--- config.mk ---
export PLATFORM = asap7
export DESIGN_NAME = neokeon_round_ctrl_flat
export DESIGN_NICKNAME = d
export VERILOG_FILES = /design/src/rtl/neokeon_round_ctrl_if.sv /design/src/rtl/neokeon_round_ctrl.sv /design/src/flat_wrapper.sv
export SDC_FILE = /design/constraint.sdc
export NUM_CORES = 1
export LEC_CHECK = 0
export ABC_AREA = 1
export BUFFER_PORTS_ARGS = -buffer_cell BUFx3_ASAP7_75t_R
export CAP_MARGIN = 0
export CORE_MARGIN = 1.2
export CORE_UTILIZATION = 53
export CORNER = TC
export CTS_CLUSTER_DIAMETER = 8
export CTS_CLUSTER_SIZE = 40
export DETAILED_ROUTE_END_ITERATION = 8
export HOLD_SLACK_MARGIN = 10.0
export PLACE_DENSITY = 0.79
export SYNTH_ARGS = -nofsm -noshare
export SYNTH_HDL_FRONTEND = slang
export SYNTH_SLANG_ARGS = --single-unit
export TNS_END_PERCENT = 10
--- constraint.sdc ---
# times in ps, capacitances in fF
create_clock -name clk -period 380 [get_ports clk]
set_input_delay 76 -clock clk [delete_from_list [all_inputs] [get_ports clk]]
set_output_delay 76 -clock clk [all_outputs]
set_load 1 [all_outputs]
--- src/rtl/neokeon_round_ctrl_if.sv ---
// Block interface for the Noekeon round controller: input block handshake,
// result handshake and the busy status flag.
interface neokeon_round_ctrl_if;
  logic         inValid;
  logic         inReady;
  logic         inDecrypt;
  logic [127:0] inDataState;
  logic [127:0] inDataKey;
  logic         outValid;
  logic         outReady;
  logic [127:0] outDataState;
  logic         busy;

  modport master (
    output inValid, inDecrypt, inDataState, inDataKey, outReady,
    input  inReady, outValid, outDataState, busy
  );

  modport slave (
    input  inValid, inDecrypt, inDataState, inDataKey, outReady,
    output inReady, outValid, outDataState, busy
  );
endinterface

--- src/rtl/neokeon_round_ctrl.sv ---
// Iterative Noekeon encrypt/decrypt controller: one round per cycle, round
// constants generated on the fly, final Theta transform, result handshake.
//
// state | meaning
// IDLE  | waiting for a block, inReady high
// ROUND | one full round per cycle, rc stepped each round
// FINAL | output transform, result registered
// OUT   | result presented until outReady
module neokeon_round_ctrl #(
  parameter int         NUM_ROUNDS = 16,
  parameter logic [7:0] RC_FIRST   = 8'h80,
  parameter logic [7:0] RC_LAST    = 8'hD4
) (
  input logic                 clk,
  input logic                 rst,
  neokeon_round_ctrl_if.slave bus
);

  localparam int CntW = (NUM_ROUNDS > 1) ? $clog2(NUM_ROUNDS) : 1;
  localparam logic [CntW-1:0] LastCnt = CntW'(NUM_ROUNDS - 1);

  typedef enum logic [1:0] {IDLE, ROUND, FINAL, OUT} stateT;

  stateT           fsm;
  logic [127:0]    blockQ;
  logic [127:0]    keyQ;
  logic [127:0]    outQ;
  logic            decQ;
  logic            inReadyQ;
  logic            outValidQ;
  logic            busyQ;
  logic [CntW-1:0] roundCnt;
  logic [7:0]      rcQ;
  logic [31:0]     c1;
  logic [31:0]     c2;
  logic [127:0]    roundNext;
  logic [127:0]    finalNext;

  function automatic logic [31:0] rotl(input logic [31:0] x, input int n);
    return (x << n) | (x >> (32 - n));
  endfunction

  // Constants only ever touch word0 (bits 127:96).
  function automatic logic [127:0] stateXorConstant(input logic [127:0] s, input logic [31:0] c);
    return {s[127:96] ^ c, s[95:0]};
  endfunction

  function automatic logic [127:0] thetaFun(input logic [127:0] k, input logic [127:0] s);
    logic [31:0] a0, a1, a2, a3, t;
    {a0, a1, a2, a3} = s;
    t  = a0 ^ a2;
    t  = t ^ rotl(t, 8) ^ rotl(t, 24);
    a1 = a1 ^ t;
    a3 = a3 ^ t;
    a0 = a0 ^ k[127:96];
    a1 = a1 ^ k[95:64];
    a2 = a2 ^ k[63:32];
    a3 = a3 ^ k[31:0];
    t  = a1 ^ a3;
    t  = t ^ rotl(t, 8) ^ rotl(t, 24);
    a0 = a0 ^ t;
    a2 = a2 ^ t;
    return {a0, a1, a2, a3};
  endfunction

  function automatic logic [127:0] pi1Fun(input logic [127:0] s);
    return {s[127:96], rotl(s[95:64], 1), rotl(s[63:32], 5), rotl(s[31:0], 2)};
  endfunction

  function automatic logic [127:0] pi2Fun(input logic [127:0] s);
    return {s[127:96], rotl(s[95:64], 31), rotl(s[63:32], 27), rotl(s[31:0], 30)};
  endfunction

  function automatic logic [127:0] gammaFun(input logic [127:0] s);
    logic [31:0] a0, a1, a2, a3, t;
    {a0, a1, a2, a3} = s;
    a1 = a1 ^ (~a3 & ~a2);
    a0 = a0 ^ (a2 & a1);
    t  = a3;
    a3 = a0;
    a0 = t;
    a2 = a2 ^ a0 ^ a1 ^ a3;
    a1 = a1 ^ (~a3 & ~a2);
    a0 = a0 ^ (a2 & a1);
    return {a0, a1, a2, a3};
  endfunction

  function automatic logic [127:0] roundFun(input logic [127:0] k, input logic [127:0] s,
                                             input logic [31:0] k1, input logic [31:0] k2);
    return pi2Fun(gammaFun(pi1Fun(stateXorConstant(thetaFun(k, stateXorConstant(s, k1)), k2))));
  endfunction

  function automatic logic [7:0] rcFwd(input logic [7:0] rc);
    return {rc[6:0], 1'b0} ^ (rc[7] ? 8'h1B : 8'h00);
  endfunction

  function automatic logic [7:0] rcInv(input logic [7:0] rc);
    return rc[0] ? (((rc ^ 8'h1B) >> 1) | 8'h80) : (rc >> 1);
  endfunction

  // Round and final-transform datapath; direction picks which xor carries rc.
  always_comb begin
    c1        = decQ ? 32'h0 : {24'h0, rcQ};
    c2        = decQ ? {24'h0, rcQ} : 32'h0;
    roundNext = roundFun(keyQ, blockQ, c1, c2);
    finalNext = decQ ? stateXorConstant(thetaFun(keyQ, blockQ), {24'h0, rcQ})
                     : thetaFun(keyQ, stateXorConstant(blockQ, {24'h0, rcQ}));
  end

  // Sequencer with registered handshake and status outputs.
  always_ff @(posedge clk) begin
    if (rst) begin
      fsm       <= IDLE;
      inReadyQ  <= 1'b1;
      outValidQ <= 1'b0;
      busyQ     <= 1'b0;
      outQ      <= '0;
      roundCnt  <= '0;
      rcQ       <= '0;
    end else begin
      case (fsm)
        IDLE: begin
          if (bus.inValid) begin
            blockQ   <= bus.inDataState;
            keyQ     <= bus.inDataKey;
            decQ     <= bus.inDecrypt;
            roundCnt <= '0;
            rcQ      <= bus.inDecrypt ? RC_LAST : RC_FIRST;
            inReadyQ <= 1'b0;
            busyQ    <= 1'b1;
            fsm      <= ROUND;
          end
        end
        ROUND: begin
          blockQ <= roundNext;
          rcQ    <= decQ ? rcInv(rcQ) : rcFwd(rcQ);
          if (roundCnt == LastCnt) begin
            fsm <= FINAL;
          end else begin
            roundCnt <= roundCnt + CntW'(1);
          end
        end
        FINAL: begin
          outQ      <= finalNext;
          outValidQ <= 1'b1;
          busyQ     <= 1'b0;
          fsm       <= OUT;
        end
        OUT: begin
          if (bus.outReady) begin
            outValidQ <= 1'b0;
            inReadyQ  <= 1'b1;
            fsm       <= IDLE;
          end
        end
        default: fsm <= IDLE;
      endcase
    end
  end

  assign bus.inReady      = inReadyQ;
  assign bus.outValid     = outValidQ;
  assign bus.outDataState = outQ;
  assign bus.busy         = busyQ;

endmodule

--- src/flat_wrapper.sv ---
// flat-port wrapper written by rule: the top's interface ports become plain ports
module neokeon_round_ctrl_flat 
#(
  parameter int         NUM_ROUNDS = 16,
  parameter logic [7:0] RC_FIRST   = 8'h80,
  parameter logic [7:0] RC_LAST    = 8'hD4
)
  (clk, rst, bus_inValid, bus_inDecrypt, bus_inDataState, bus_inDataKey, bus_outReady, bus_inReady, bus_outValid, bus_outDataState, bus_busy);
  neokeon_round_ctrl_if bus_i ();
  input logic clk;
  input logic rst;
  input wire logic [$bits(bus_i.inValid)-1:0] bus_inValid;
  input wire logic [$bits(bus_i.inDecrypt)-1:0] bus_inDecrypt;
  input wire logic [$bits(bus_i.inDataState)-1:0] bus_inDataState;
  input wire logic [$bits(bus_i.inDataKey)-1:0] bus_inDataKey;
  input wire logic [$bits(bus_i.outReady)-1:0] bus_outReady;
  output wire logic [$bits(bus_i.inReady)-1:0] bus_inReady;
  output wire logic [$bits(bus_i.outValid)-1:0] bus_outValid;
  output wire logic [$bits(bus_i.outDataState)-1:0] bus_outDataState;
  output wire logic [$bits(bus_i.busy)-1:0] bus_busy;
  assign bus_i.inValid = bus_inValid;
  assign bus_i.inDecrypt = bus_inDecrypt;
  assign bus_i.inDataState = bus_inDataState;
  assign bus_i.inDataKey = bus_inDataKey;
  assign bus_i.outReady = bus_outReady;
  assign bus_inReady = bus_i.inReady;
  assign bus_outValid = bus_i.outValid;
  assign bus_outDataState = bus_i.outDataState;
  assign bus_busy = bus_i.busy;
  neokeon_round_ctrl #(.NUM_ROUNDS(NUM_ROUNDS), .RC_FIRST(RC_FIRST), .RC_LAST(RC_LAST)) u_core (.clk(clk), .rst(rst), .bus(bus_i));
endmodule
==> results of run 1 <==
==> synth_stat cells (2+ instances only) <==
cell | count | area, um^2
DFFHQNx1 | 402 | 117
NAND3x1 | 4 | 0.642
BUFx2 | 118 | 8.60
OA22x2 | 2 | 0.292
INVx2 | 4 | 0.233
XNOR2x1 | 6 | 1.05
OR2x2 | 2 | 0.175
OA21x2 | 199 | 20.3
OAI22x1 | 64 | 9.33
AND2x2 | 32 | 2.80
INVx1 | 272 | 11.9
OA211x2 | 11 | 1.28
AOI22x1 | 21 | 3.06
AOI221x1 | 4 | 0.816
NOR2x1 | 108 | 9.45
AO32x1 | 7 | 0.816
OAI21x1 | 145 | 16.9
OR3x1 | 25 | 2.19
AOI21x1 | 68 | 7.93
AND3x1 | 16 | 1.40
NAND2x1 | 223 | 19.5
AO221x1 | 2 | 0.292
AO21x1 | 138 | 12.1
NAND2x2 | 5 | 0.729
XOR2x2 | 371 | 59.5
XOR2x1 | 29 | 5.07
AO22x1 | 103 | 13.5
XNOR2x2 | 164 | 26.3
==> what timing repair did <==
item,CTS,global route
endpoints found under the setup margin,66,97
setup buffers,13,15
pin swaps,47,62
resized for setup,11,16
hold buffers,375,20
hold endpoints to repair,246,20
==> area by class of cell <==
class	instances	area share [%]
Timing Repair Buffer	1187	21.3
Multi-Input combinational cell	1754	46.1
Clock buffer	36	2.18
Inverter	277	2.66
Tap cell	238	1.48
Clock inverter	20	1.38
Sequential cell	402	24.9
==> registers in the layout, indices dropped and copies added, names as in the netlist <==
signal	cells
u_core.rcQ	8
u_core.blockQ	128
u_core.roundCnt	4
u_core.bus.outDataState	128
u_core.fsm	2
u_core.keyQ	128
u_core.bus.inReady	1
u_core.bus.busy	1
u_core.bus.outValid	1
u_core.decQ	1
==> per-stage QoR <==
step	instance area, um^2	utilization (%)	instances
detailed placement	421	63.6	3435
CTS	467	70.5	3879
global placement	421	63.6	3435
floorplan	354	-	2554
finish	470	71.0	3914
global route	470	71.0	3914
==> metal layers <==
metal  track usage [%]  part of all wire [%]
M3                32.3                    49
M4                3.84                    13
M7                   0                     0
M6                   0                 0.047
M5                4.00                   4.6
M2                35.0                    34
==> worst max-delay path: stages (launching register included) <==
cell,delay (ps)
DFFHQNx1,60
XOR2x2,43
XOR2x2,35
XOR2x1,31
BUFx3,23
XOR2x2,40
XOR2x2,36
AND2x4,22
AO21x1,23
XOR2x2,36
AO21x1,20
AO21x1,19
==> final timing paths <==
kind,from,endpoint,slack (ps),cells past startpoint
max,u_core.keyQ[74]$_DFFE_PP_,u_core.blockQ[119]$_DFFE_PP_,-32,11
min,bus_inDataState[14],u_core.blockQ[14]$_DFFE_PP_,13,4
max reg2reg,u_core.keyQ[74]$_DFFE_PP_,u_core.blockQ[119]$_DFFE_PP_,-32,11
min reg2reg,u_core.bus.outDataState[48]$_SDFFE_PP0P_,u_core.bus.outDataState[48]$_SDFFE_PP0P_,53,1
==> logic make-up after synthesis <==
logic type | after synthesis
XOR/XNOR | 570
flip-flops | 402
AO/OA/AOI/OAI | 766
AND/OR/NAND/NOR | 418
buffers and inverters | 398
==> flow_metrics.env, run 1 <==
export IMPL_outcome="complete, but fails checks"
export IMPL_violations="negative setup slack"
export IMPL_yosysWarnings=1
export IMPL_setup_viol=81
export IMPL_die_area_um2=799
export IMPL_multi_input_area_um2=216
export IMPL_cp_max_fo=4
export IMPL_drc=0
export IMPL_layout_common_cells="BUFx3 (761), DFFHQNx1 (402), BUFx2 (396)"
export IMPL_crit_type="register to register"
export IMPL_wl_m4_um=1370
export IMPL_dr_pass1_iters=4
export IMPL_grt_max_degree=96
export IMPL_worst_pin_slew_ps=206
export IMPL_drv_slew=0
export IMPL_syn_avg_cell_area_um2=0.139
export IMPL_io_buffer_count=391
export IMPL_whs_ps=12.7
export IMPL_async_flop_share_pct=0
export IMPL_n_fill_cell=2809
export IMPL_clk_latency_ps=105
export IMPL_antenna_cells=0
export IMPL_fin_tns_setup_ps=-1001
export IMPL_synth_compound_area_share_pct=24.5
export IMPL_cts_made_buffers=30
export IMPL_place_congestion=0.637
export IMPL_wl_m2_um=3620
export IMPL_synth_cell_types=37
export IMPL_routedWlPerCell_um=2.73
export IMPL_drtAntennaViolNets=0
export IMPL_synth_comb_area_leader="XOR/XNOR gates"
export IMPL_grt_remaining_overflow=0
export IMPL_cts_root_buf="BUFx8"
export IMPL_grt_pass1_vias=26100
export IMPL_netlist_instances=2554
export IMPL_syn_area_um2=354
export IMPL_dr_total_vias=28400
export IMPL_dp_slack_ps=-26.8
export IMPL_crit_arrival_ps=497
export IMPL_initial_core_util_pct=53.5
export IMPL_rsz0062_at_grt="yes"
export IMPL_wl_m3_um=5210
export IMPL_hold_viol=0
export IMPL_vias_per_cell=7.27
export IMPL_hpwl_um=8130
export IMPL_endpoint_kind="register"
export IMPL_htree_levels=1
export IMPL_synth_ff_type="DFFHQNx1"
export IMPL_fp_coreArea_um2=662
export IMPL_drt_iter0_markers=520
export IMPL_clk_path_buf_depth=3
export IMPL_synth_seq_cells=402
export IMPL_grt_use_total_pct=15.5
export IMPL_fmax_mhz=2430
export IMPL_max_slew_margin_pct=35.6
export IMPL_syn_nets=2815
export IMPL_num_rows=95
export IMPL_clk_pin_slew_worst_paths_ps=20
export IMPL_synth_xor_area_share_pct=25.9
export IMPL_period_needed_ps=412
export IMPL_grt_pass1_wl_um=15300
export IMPL_cts_sinks=402
export IMPL_top_level_ports=392
export IMPL_seq_area_um2=117
export IMPL_cts_tree="built"
export IMPL_maxCapViolCount=0
export IMPL_synth_adder_area_share_pct=0
export IMPL_start_kind="register"
export IMPL_die_h_um=28.3
export IMPL_drive_gt1_share_pct=56.1
export IMPL_finalCritPeriodShare_pct=108
export IMPL_area_growth_pct=32.6
export IMPL_seq_area_frac_synth_pct=33.1
export IMPL_cp_required_ps=465
export IMPL_wl_um=10700
export IMPL_layout_setup_ws_ps=-32.1
export IMPL_die_x_um=28.3
export IMPL_final_common_cell="BUFx3"
export IMPL_worst_clock_skew_ps=13.0
export IMPL_synth_simple_area_share_pct=10.5
export IMPL_num_nets_final=3913
export IMPL_hold_path_class="input pin to register"
Power of run 1 is not shown: default switching activity piles up to over one toggle a cycle in this logic, so the estimate is an artifact.
==> run 2, diff against run 1 <==
--- a/config.mk
+++ b/config.mk
@@ -8,7 +8,6 @@
 export ABC_AREA = 1
 export BUFFER_PORTS_ARGS = -buffer_cell BUFx3_ASAP7_75t_R
 export CAP_MARGIN = 0
-export CORE_MARGIN = 1.2
 export CORE_UTILIZATION = 53
 export CORNER = TC
 export CTS_CLUSTER_DIAMETER = 8
==> run 2 against run 1 <==
- the flow still finishes with violations (negative setup slack)
- final area is 0.12% higher
- sequential share of layout area hardly changed
- via count is 0.10% higher
- sequential cell count stayed put
- worst setup slack worse by 35 ps
- clock skew is 0.85 ps higher
- fmax is 7.9% lower
- global-route usage is 0.53 points higher
- worst hold slack better by 0.14 ps
- register-to-register slack worse by 35 ps
- final cell count is 0.20% higher
- non-clock buffer count is 9 higher
==> flow_metrics.env, run 2 (synthesis gave the netlist of run 1 again) <==
export IMPL_outcome="complete, but fails checks"
export IMPL_violations="negative setup slack"
export IMPL_r2r_slack_ps=-67
export IMPL_period_needed_ps=447
export IMPL_final_common_cell="BUFx3"
export IMPL_wl_m3_um=5270
export IMPL_crit_arrival_ps=528
export IMPL_fmax_mhz=2240
export IMPL_drc=0
export IMPL_grt_remaining_overflow=0
export IMPL_start_kind="register"
export IMPL_use_m4_pct=4.69
export IMPL_reg2reg_depth=6
export IMPL_min_from="bus_inDataState[2]"
export IMPL_r2r_start="u_core.fsm[1]$_SDFFE_PP0P_"
export IMPL_clk_pin_slew_worst_paths_ps=17
export IMPL_drive_gt1_share_pct=56.1
export IMPL_instances_no_fill=3922
export IMPL_antenna_cells=0
export IMPL_grt_pass1_vias=26500
export IMPL_finish_utilization_pct=71.1
export IMPL_cts_tree="built"
export IMPL_dr_total_vias=28500
export IMPL_hpwl_um=8020
export IMPL_die_h_um=27.9
export IMPL_setup_viol=99
export IMPL_clk_path_buf_depth=3
export IMPL_drv_slew=0
export IMPL_cp_required_ps=460
export IMPL_rsz0062_at_grt="yes"
export IMPL_cts_made_buffers=30
export IMPL_hold_end="u_core.blockQ[2]$_DFFE_PP_"
export IMPL_final_area_um2=470
export IMPL_top_level_ports=392
export IMPL_finalCritPeriodShare_pct=118
export IMPL_grt_use_total_pct=16.0
export IMPL_clk_latency_ps=106
export IMPL_place_inst=3455
export IMPL_r2r_end="u_core.blockQ[112]$_DFFE_PP_"
export IMPL_placed_cell_area_um2=423
export IMPL_initial_core_util_pct=53.5
export IMPL_grt_pass1_wl_um=15300
export IMPL_max_slew_margin_pct=9.11
export IMPL_dp_slack_ps=-23.5
export IMPL_cts_sinks=402
export IMPL_htree_levels=1
export IMPL_wl_um=10700
export IMPL_die_x_um=27.9
export IMPL_hold_path_class="input pin to register"
export IMPL_num_rows=95
export IMPL_endpoint_kind="register"
export IMPL_worst_clock_skew_ps=13.9
export IMPL_grt_max_degree=159
export IMPL_hold_viol=0
export IMPL_place_congestion=0.638
export IMPL_layout_common_cells="BUFx3 (781), DFFHQNx1 (402), BUFx2 (388)"
export IMPL_m2_usage_pct=35.2
export IMPL_cp_max_fo=83
export IMPL_num_nets_final=3922
export IMPL_drtAntennaViolNets=0
export IMPL_routedWlPerCell_um=2.72
export IMPL_cts_root_buf="BUFx8"
export IMPL_grt_busiest_layer="M2"
export IMPL_die_area_um2=776
export IMPL_crit_type="register to register"
export IMPL_vias_per_cell=7.26
export IMPL_io_buffer_count=391
export IMPL_maxCapViolCount=0
export IMPL_dr_pass1_iters=5
export IMPL_area_growth_pct=32.7
export IMPL_hold_depth=4
export IMPL_layout_setup_ws_ps=-67.4
export IMPL_m3_usage_pct=34.0
export IMPL_wl_m4_um=1410
export IMPL_fp_coreArea_um2=662
export IMPL_worst_pin_slew_ps=291
export IMPL_wl_m2_um=3510
export IMPL_drt_iter0_markers=408
run 2: changes by cell type in the layout (fill, tap and decap cells not counted), moves of 2 or more:
cell | before | now
BUFx6f | 29 | 24
NAND2x2 | 9 | 7
INVx3 | 2 | 4
BUFx24 | 0 | 2
BUFx2 | 396 | 388
AND2x4 | 2 | 4
AND2x2 | 31 | 29
BUFx3 | 761 | 781
NAND2x1 | 219 | 221
run 2: final cells by class:
class	instances	area (um^2)
Clock buffer	35	10.0
Clock inverter	20	5.98
Fill cell	2831	192
Inverter	277	12.5
Multi-Input combinational cell	1754	216
Sequential cell	402	117
Tap cell	238	6.94
Timing Repair Buffer	1196	101
run 2: worst max-delay path, cell delays in order, from the launching register on:
cell      delay [ps]
DFFHQNx1          69
INVx2             25
NOR2x1            25
BUFx24            40
BUFx24            40
OA211x2          109
OAI21x1           15
run 2: worst max-delay path by stage:
| stage | from | to |
|---|---|---|
| after floorplan | u_core.rcQ[2]$_SDFFE_PP0P_ | u_core.blockQ[39]$_DFFE_PP_ |
| final | u_core.fsm[1]$_SDFFE_PP0P_ | u_core.blockQ[112]$_DFFE_PP_ |
| after global placement | u_core.keyQ[10]$_DFFE_PP_ | u_core.blockQ[78]$_DFFE_PP_ |
| after CTS | u_core.keyQ[18]$_DFFE_PP_ | u_core.blockQ[78]$_DFFE_PP_ |
| after global routing | u_core.fsm[1]$_SDFFE_PP0P_ | u_core.blockQ[112]$_DFFE_PP_ |
| after detailed placement | u_core.keyQ[10]$_DFFE_PP_ | u_core.blockQ[78]$_DFFE_PP_ |
run 2: through the flow:
step           hold slack (ps)  setup TNS (ps)
2_1_floorplan             51.6           -9.23
3_3_place_gp              53.0            -162
3_5_place_dp              52.5            -321
4_1_cts                   10.0            -500
5_1_grt                   9.40           -1667
6_report                  12.8           -1276
run 2: timing repair:
item                                    in CTS  in global routing
endpoints found under the setup margin      68                 95
setup buffers                                8                 16
hold buffers                               374                 13
pin swaps                                   33                 54
endpoints found under the hold margin      248                 13
gates resized for setup                      7                 16
run 2: routing by layer:
layer  part of all wire, %  vias up
M1                       -    10500
M2                      33    15400
M3                      49     2216
M4                      13      389
M5                     4.2        2
M6                   0.019        2
M7                   0.066        -
Power of run 2 is left out for the same reason.
==> run 3, diff against run 2 <==
--- a/config.mk
+++ b/config.mk
@@ -5,7 +5,7 @@
 export SDC_FILE = /design/constraint.sdc
 export NUM_CORES = 1
 export LEC_CHECK = 0
-export ABC_AREA = 1
+export ABC_AREA = 0
 export BUFFER_PORTS_ARGS = -buffer_cell BUFx3_ASAP7_75t_R
 export CAP_MARGIN = 0
 export CORE_UTILIZATION = 53
@@ -14,7 +14,7 @@
 export CTS_CLUSTER_SIZE = 40
 export DETAILED_ROUTE_END_ITERATION = 8
 export HOLD_SLACK_MARGIN = 10.0
-export PLACE_DENSITY = 0.79
+export PLACE_DENSITY_LB_ADDON = 0.3
 export SYNTH_ARGS = -nofsm -noshare
 export SYNTH_HDL_FRONTEND = slang
 export SYNTH_SLANG_ARGS = --single-unit
==> run 3 against run 2 <==
- the flow still finishes with violations (negative setup slack)
- worst setup slack improved by 59 ps
- first-iteration DRC count increased by 69%
- sequential cell count unchanged
- fmax increased by 15%
- utilization decreased by 3.9 points
- synthesized cell count increased by 1.5%
- routed wire length decreased by 6.1%
- final cell count decreased by 6.9%
- worst hold slack improved by 0.24 ps
- clock-buffer cell count increased by 2
- die area about the same
- critical path depth increased by 2
==> flow_metrics.env, run 3 <==
export IMPL_hold_path_class="input pin to register"
export IMPL_drt_iter0_markers=688
export IMPL_layout_setup_ws_ps=-8.16
export IMPL_synth_most_common_cell="DFFHQNx1"
export IMPL_grt_remaining_overflow=0
export IMPL_fmax_mhz=2580
export IMPL_path_delay_family="XOR/XNOR gates"
export IMPL_die_h_um=27.9
export IMPL_fp_coreArea_um2=662
export IMPL_htree_levels=1
export IMPL_io_buffer_count=391
export IMPL_dr_pass1_iters=4
export IMPL_drive_gt1_share_pct=49.7
export IMPL_yosysTopAreaCell="DFFHQNx1"
export IMPL_synth_cell_types=35
export IMPL_async_flop_share_pct=0
export IMPL_synth_seq_cells=402
export IMPL_cts_root_buf="BUFx8"
export IMPL_start_kind="register"
export IMPL_yosysWarnings=1
export IMPL_endpoint_kind="register"
export IMPL_layout_common_cells="BUFx3 (567), DFFHQNx1 (400), XNOR2x2 (375)"
export IMPL_min_from="bus_inDataState[96]"
export IMPL_drtAntennaViolNets=0
export IMPL_crit_path_start="u_core.blockQ[93]$_DFFE_PP_"
export IMPL_synth_ff_type="DFFHQNx1"
export IMPL_rsz0062_at_grt="yes"
export IMPL_drc=0
export IMPL_hold_viol=0
export IMPL_wl_um=10000
export IMPL_drv_slew=0
export IMPL_crit_buf_inv=0
export IMPL_worst_clock_skew_ps=14.2
export IMPL_r2r_start="u_core.blockQ[93]$_DFFE_PP_"
export IMPL_die_area_um2=776
export IMPL_clk_pin_slew_worst_paths_ps=17
export IMPL_cp_slowest_stage_delay_ps=57
export IMPL_place_congestion=0.613
export IMPL_cp_max_fo=5
export IMPL_crit_arrival_ps=479
export IMPL_cts_tree="built"
export IMPL_grt_use_total_pct=15.0
export IMPL_slowest_stage="DFFHQNx1"
export IMPL_top_level_ports=392
export IMPL_syn_avg_cell_area_um2=0.137
export IMPL_synth_top_area_share_pct=33.1
export IMPL_clk_latency_ps=108
export IMPL_area_growth_pct=25.5
export IMPL_vias_per_cell=7.48
export IMPL_cts_sinks=402
export IMPL_fin_tns_setup_ps=-61.7
export IMPL_max_slew_margin_pct=34.2
export IMPL_num_rows=95
export IMPL_crit_type="register to register"
export IMPL_grt_max_degree=85
export IMPL_placed_cell_area_um2=404
export IMPL_hpwl_um=7690
export IMPL_cp_required_ps=470
export IMPL_finalCritPeriodShare_pct=102
export IMPL_dr_total_vias=27300
export IMPL_netlist_instances=2592
export IMPL_period_needed_ps=388
export IMPL_syn_area_um2=354
export IMPL_final_common_cell="BUFx3"
export IMPL_violations="negative setup slack"
export IMPL_grt_pass1_wl_um=14400
export IMPL_final_area_um2=445
export IMPL_antenna_cells=0
export IMPL_setup_viol=21
export IMPL_clk_path_buf_depth=3
export IMPL_synth_common_cells="DFFHQNx1 (402), XNOR2x2 (375), AO21x1 (271)"
export IMPL_outcome="complete, but fails checks"
export IMPL_initial_core_util_pct=53.5
export IMPL_grt_pass1_vias=25000
export IMPL_seq_area_frac_synth_pct=33.1
export IMPL_die_x_um=27.9
export IMPL_syn_nets=2853
export IMPL_critical_path_cell_chain="XOR2x2 -> XNOR2x2 -> XOR2x2 -> XNOR2x1 -> XNOR2x2 -> OR3x1 -> OA211x2 -> OA211x2"
export IMPL_num_nets_final=3649
export IMPL_yosys_top_cells_area="DFFHQNx1 (33%), XNOR2x2 (17%), AO21x1 (6.7%)"
export IMPL_routedWlPerCell_um=2.74
export IMPL_cts_made_buffers=31
export IMPL_worst_pin_slew_ps=211
export IMPL_maxCapViolCount=0
[run 3: changes by cell type in the layout (fill, tap and decap cells not counted), sizes merged, moves of 90 or more]
cell / before / now
AO22: 103 / 10
AO21: 139 / 273
NOR2: 108 / 198
OR3: 25 / 122
BUF: 1231 / 926
XOR2: 400 / 121
OA21: 199 / 68
XNOR2: 170 / 432
OA211: 11 / 111
NAND2: 228 / 127
OAI21: 145 / 26
[run 3: routing by layer]
| layer | track usage [%] | routed length, um |
|---|---|---|
| M5 | 3.60 | 423 |
| M6 | 0 | 0 |
| M2 | 33.8 | 3440 |
| M4 | 3.94 | 1240 |
| M3 | 31.5 | 4900 |
| M7 | 0 | 0 |
[run 3: cell type report]
| class | count | area, um^2 |
|---|---|---|
| repair buffers | 889 | 76.3 |
| multi-input cells | 1804 | 217 |
| clock inverters | 20 | 5.50 |
| clock buffers | 37 | 10.7 |
| flip-flops and latches | 402 | 117 |
| fillers | 3039 | 217 |
| well taps | 238 | 6.94 |
| inverters | 260 | 11.4 |
[run 3: worst reg2reg max path: cells and delay by family (launching register included)]
| family | cells | stage delay [ps] |
|---|---|---|
| AO/OA/AOI/OAI | 2 | 69 |
| AND/OR/NAND/NOR | 1 | 32 |
| XOR/XNOR | 5 | 215 |
| flip-flops | 1 | 57 |
[run 3: through the flow]
step	std cells	util (%)	setup slack (ps)	hold WS [ps]
floorplan	2592	-	8.20	50.5
global placement	3270	61.0	-1.94	52.0
detailed placement	3270	61.0	-3.38	52.2
CTS	3601	66.5	-3.86	10.1
global route	3650	67.2	-11.9	10.2
finish	3650	67.2	-8.16	13.1
[run 3: cells by family after synthesis]
| group | after synthesis | synth area share, % |
|---|---|---|
| xor gates and xnor gates | 553 | 25.3 |
| AOI/OAI and AO/OA | 674 | 21.2 |
| DFF | 402 | 33.1 |
| and+or+nand+nor | 577 | 14.6 |
| buffers and inverters | 386 | 5.83 |
[run 3: repair_timing]
item	CTS	global route
gates resized for setup	3	7
hold buffers	268	16
setup buffers	6	33
endpoints found under the setup margin	25	62
pin swaps	20	66
hold endpoints to repair	155	16
[run 3: worst paths after layout]
kind	end	cells past startpoint	slack, ps
setup / recovery	u_core.blockQ[73]$_DFFE_PP_	8	-8
hold / removal	u_core.blockQ[96]$_DFFE_PP_	3	13
setup reg to reg	u_core.blockQ[73]$_DFFE_PP_	8	-8
hold reg to reg	u_core.bus.outDataState[6]$_SDFFE_PP0P_	1	52
Power of run 3 is left out for the same reason.
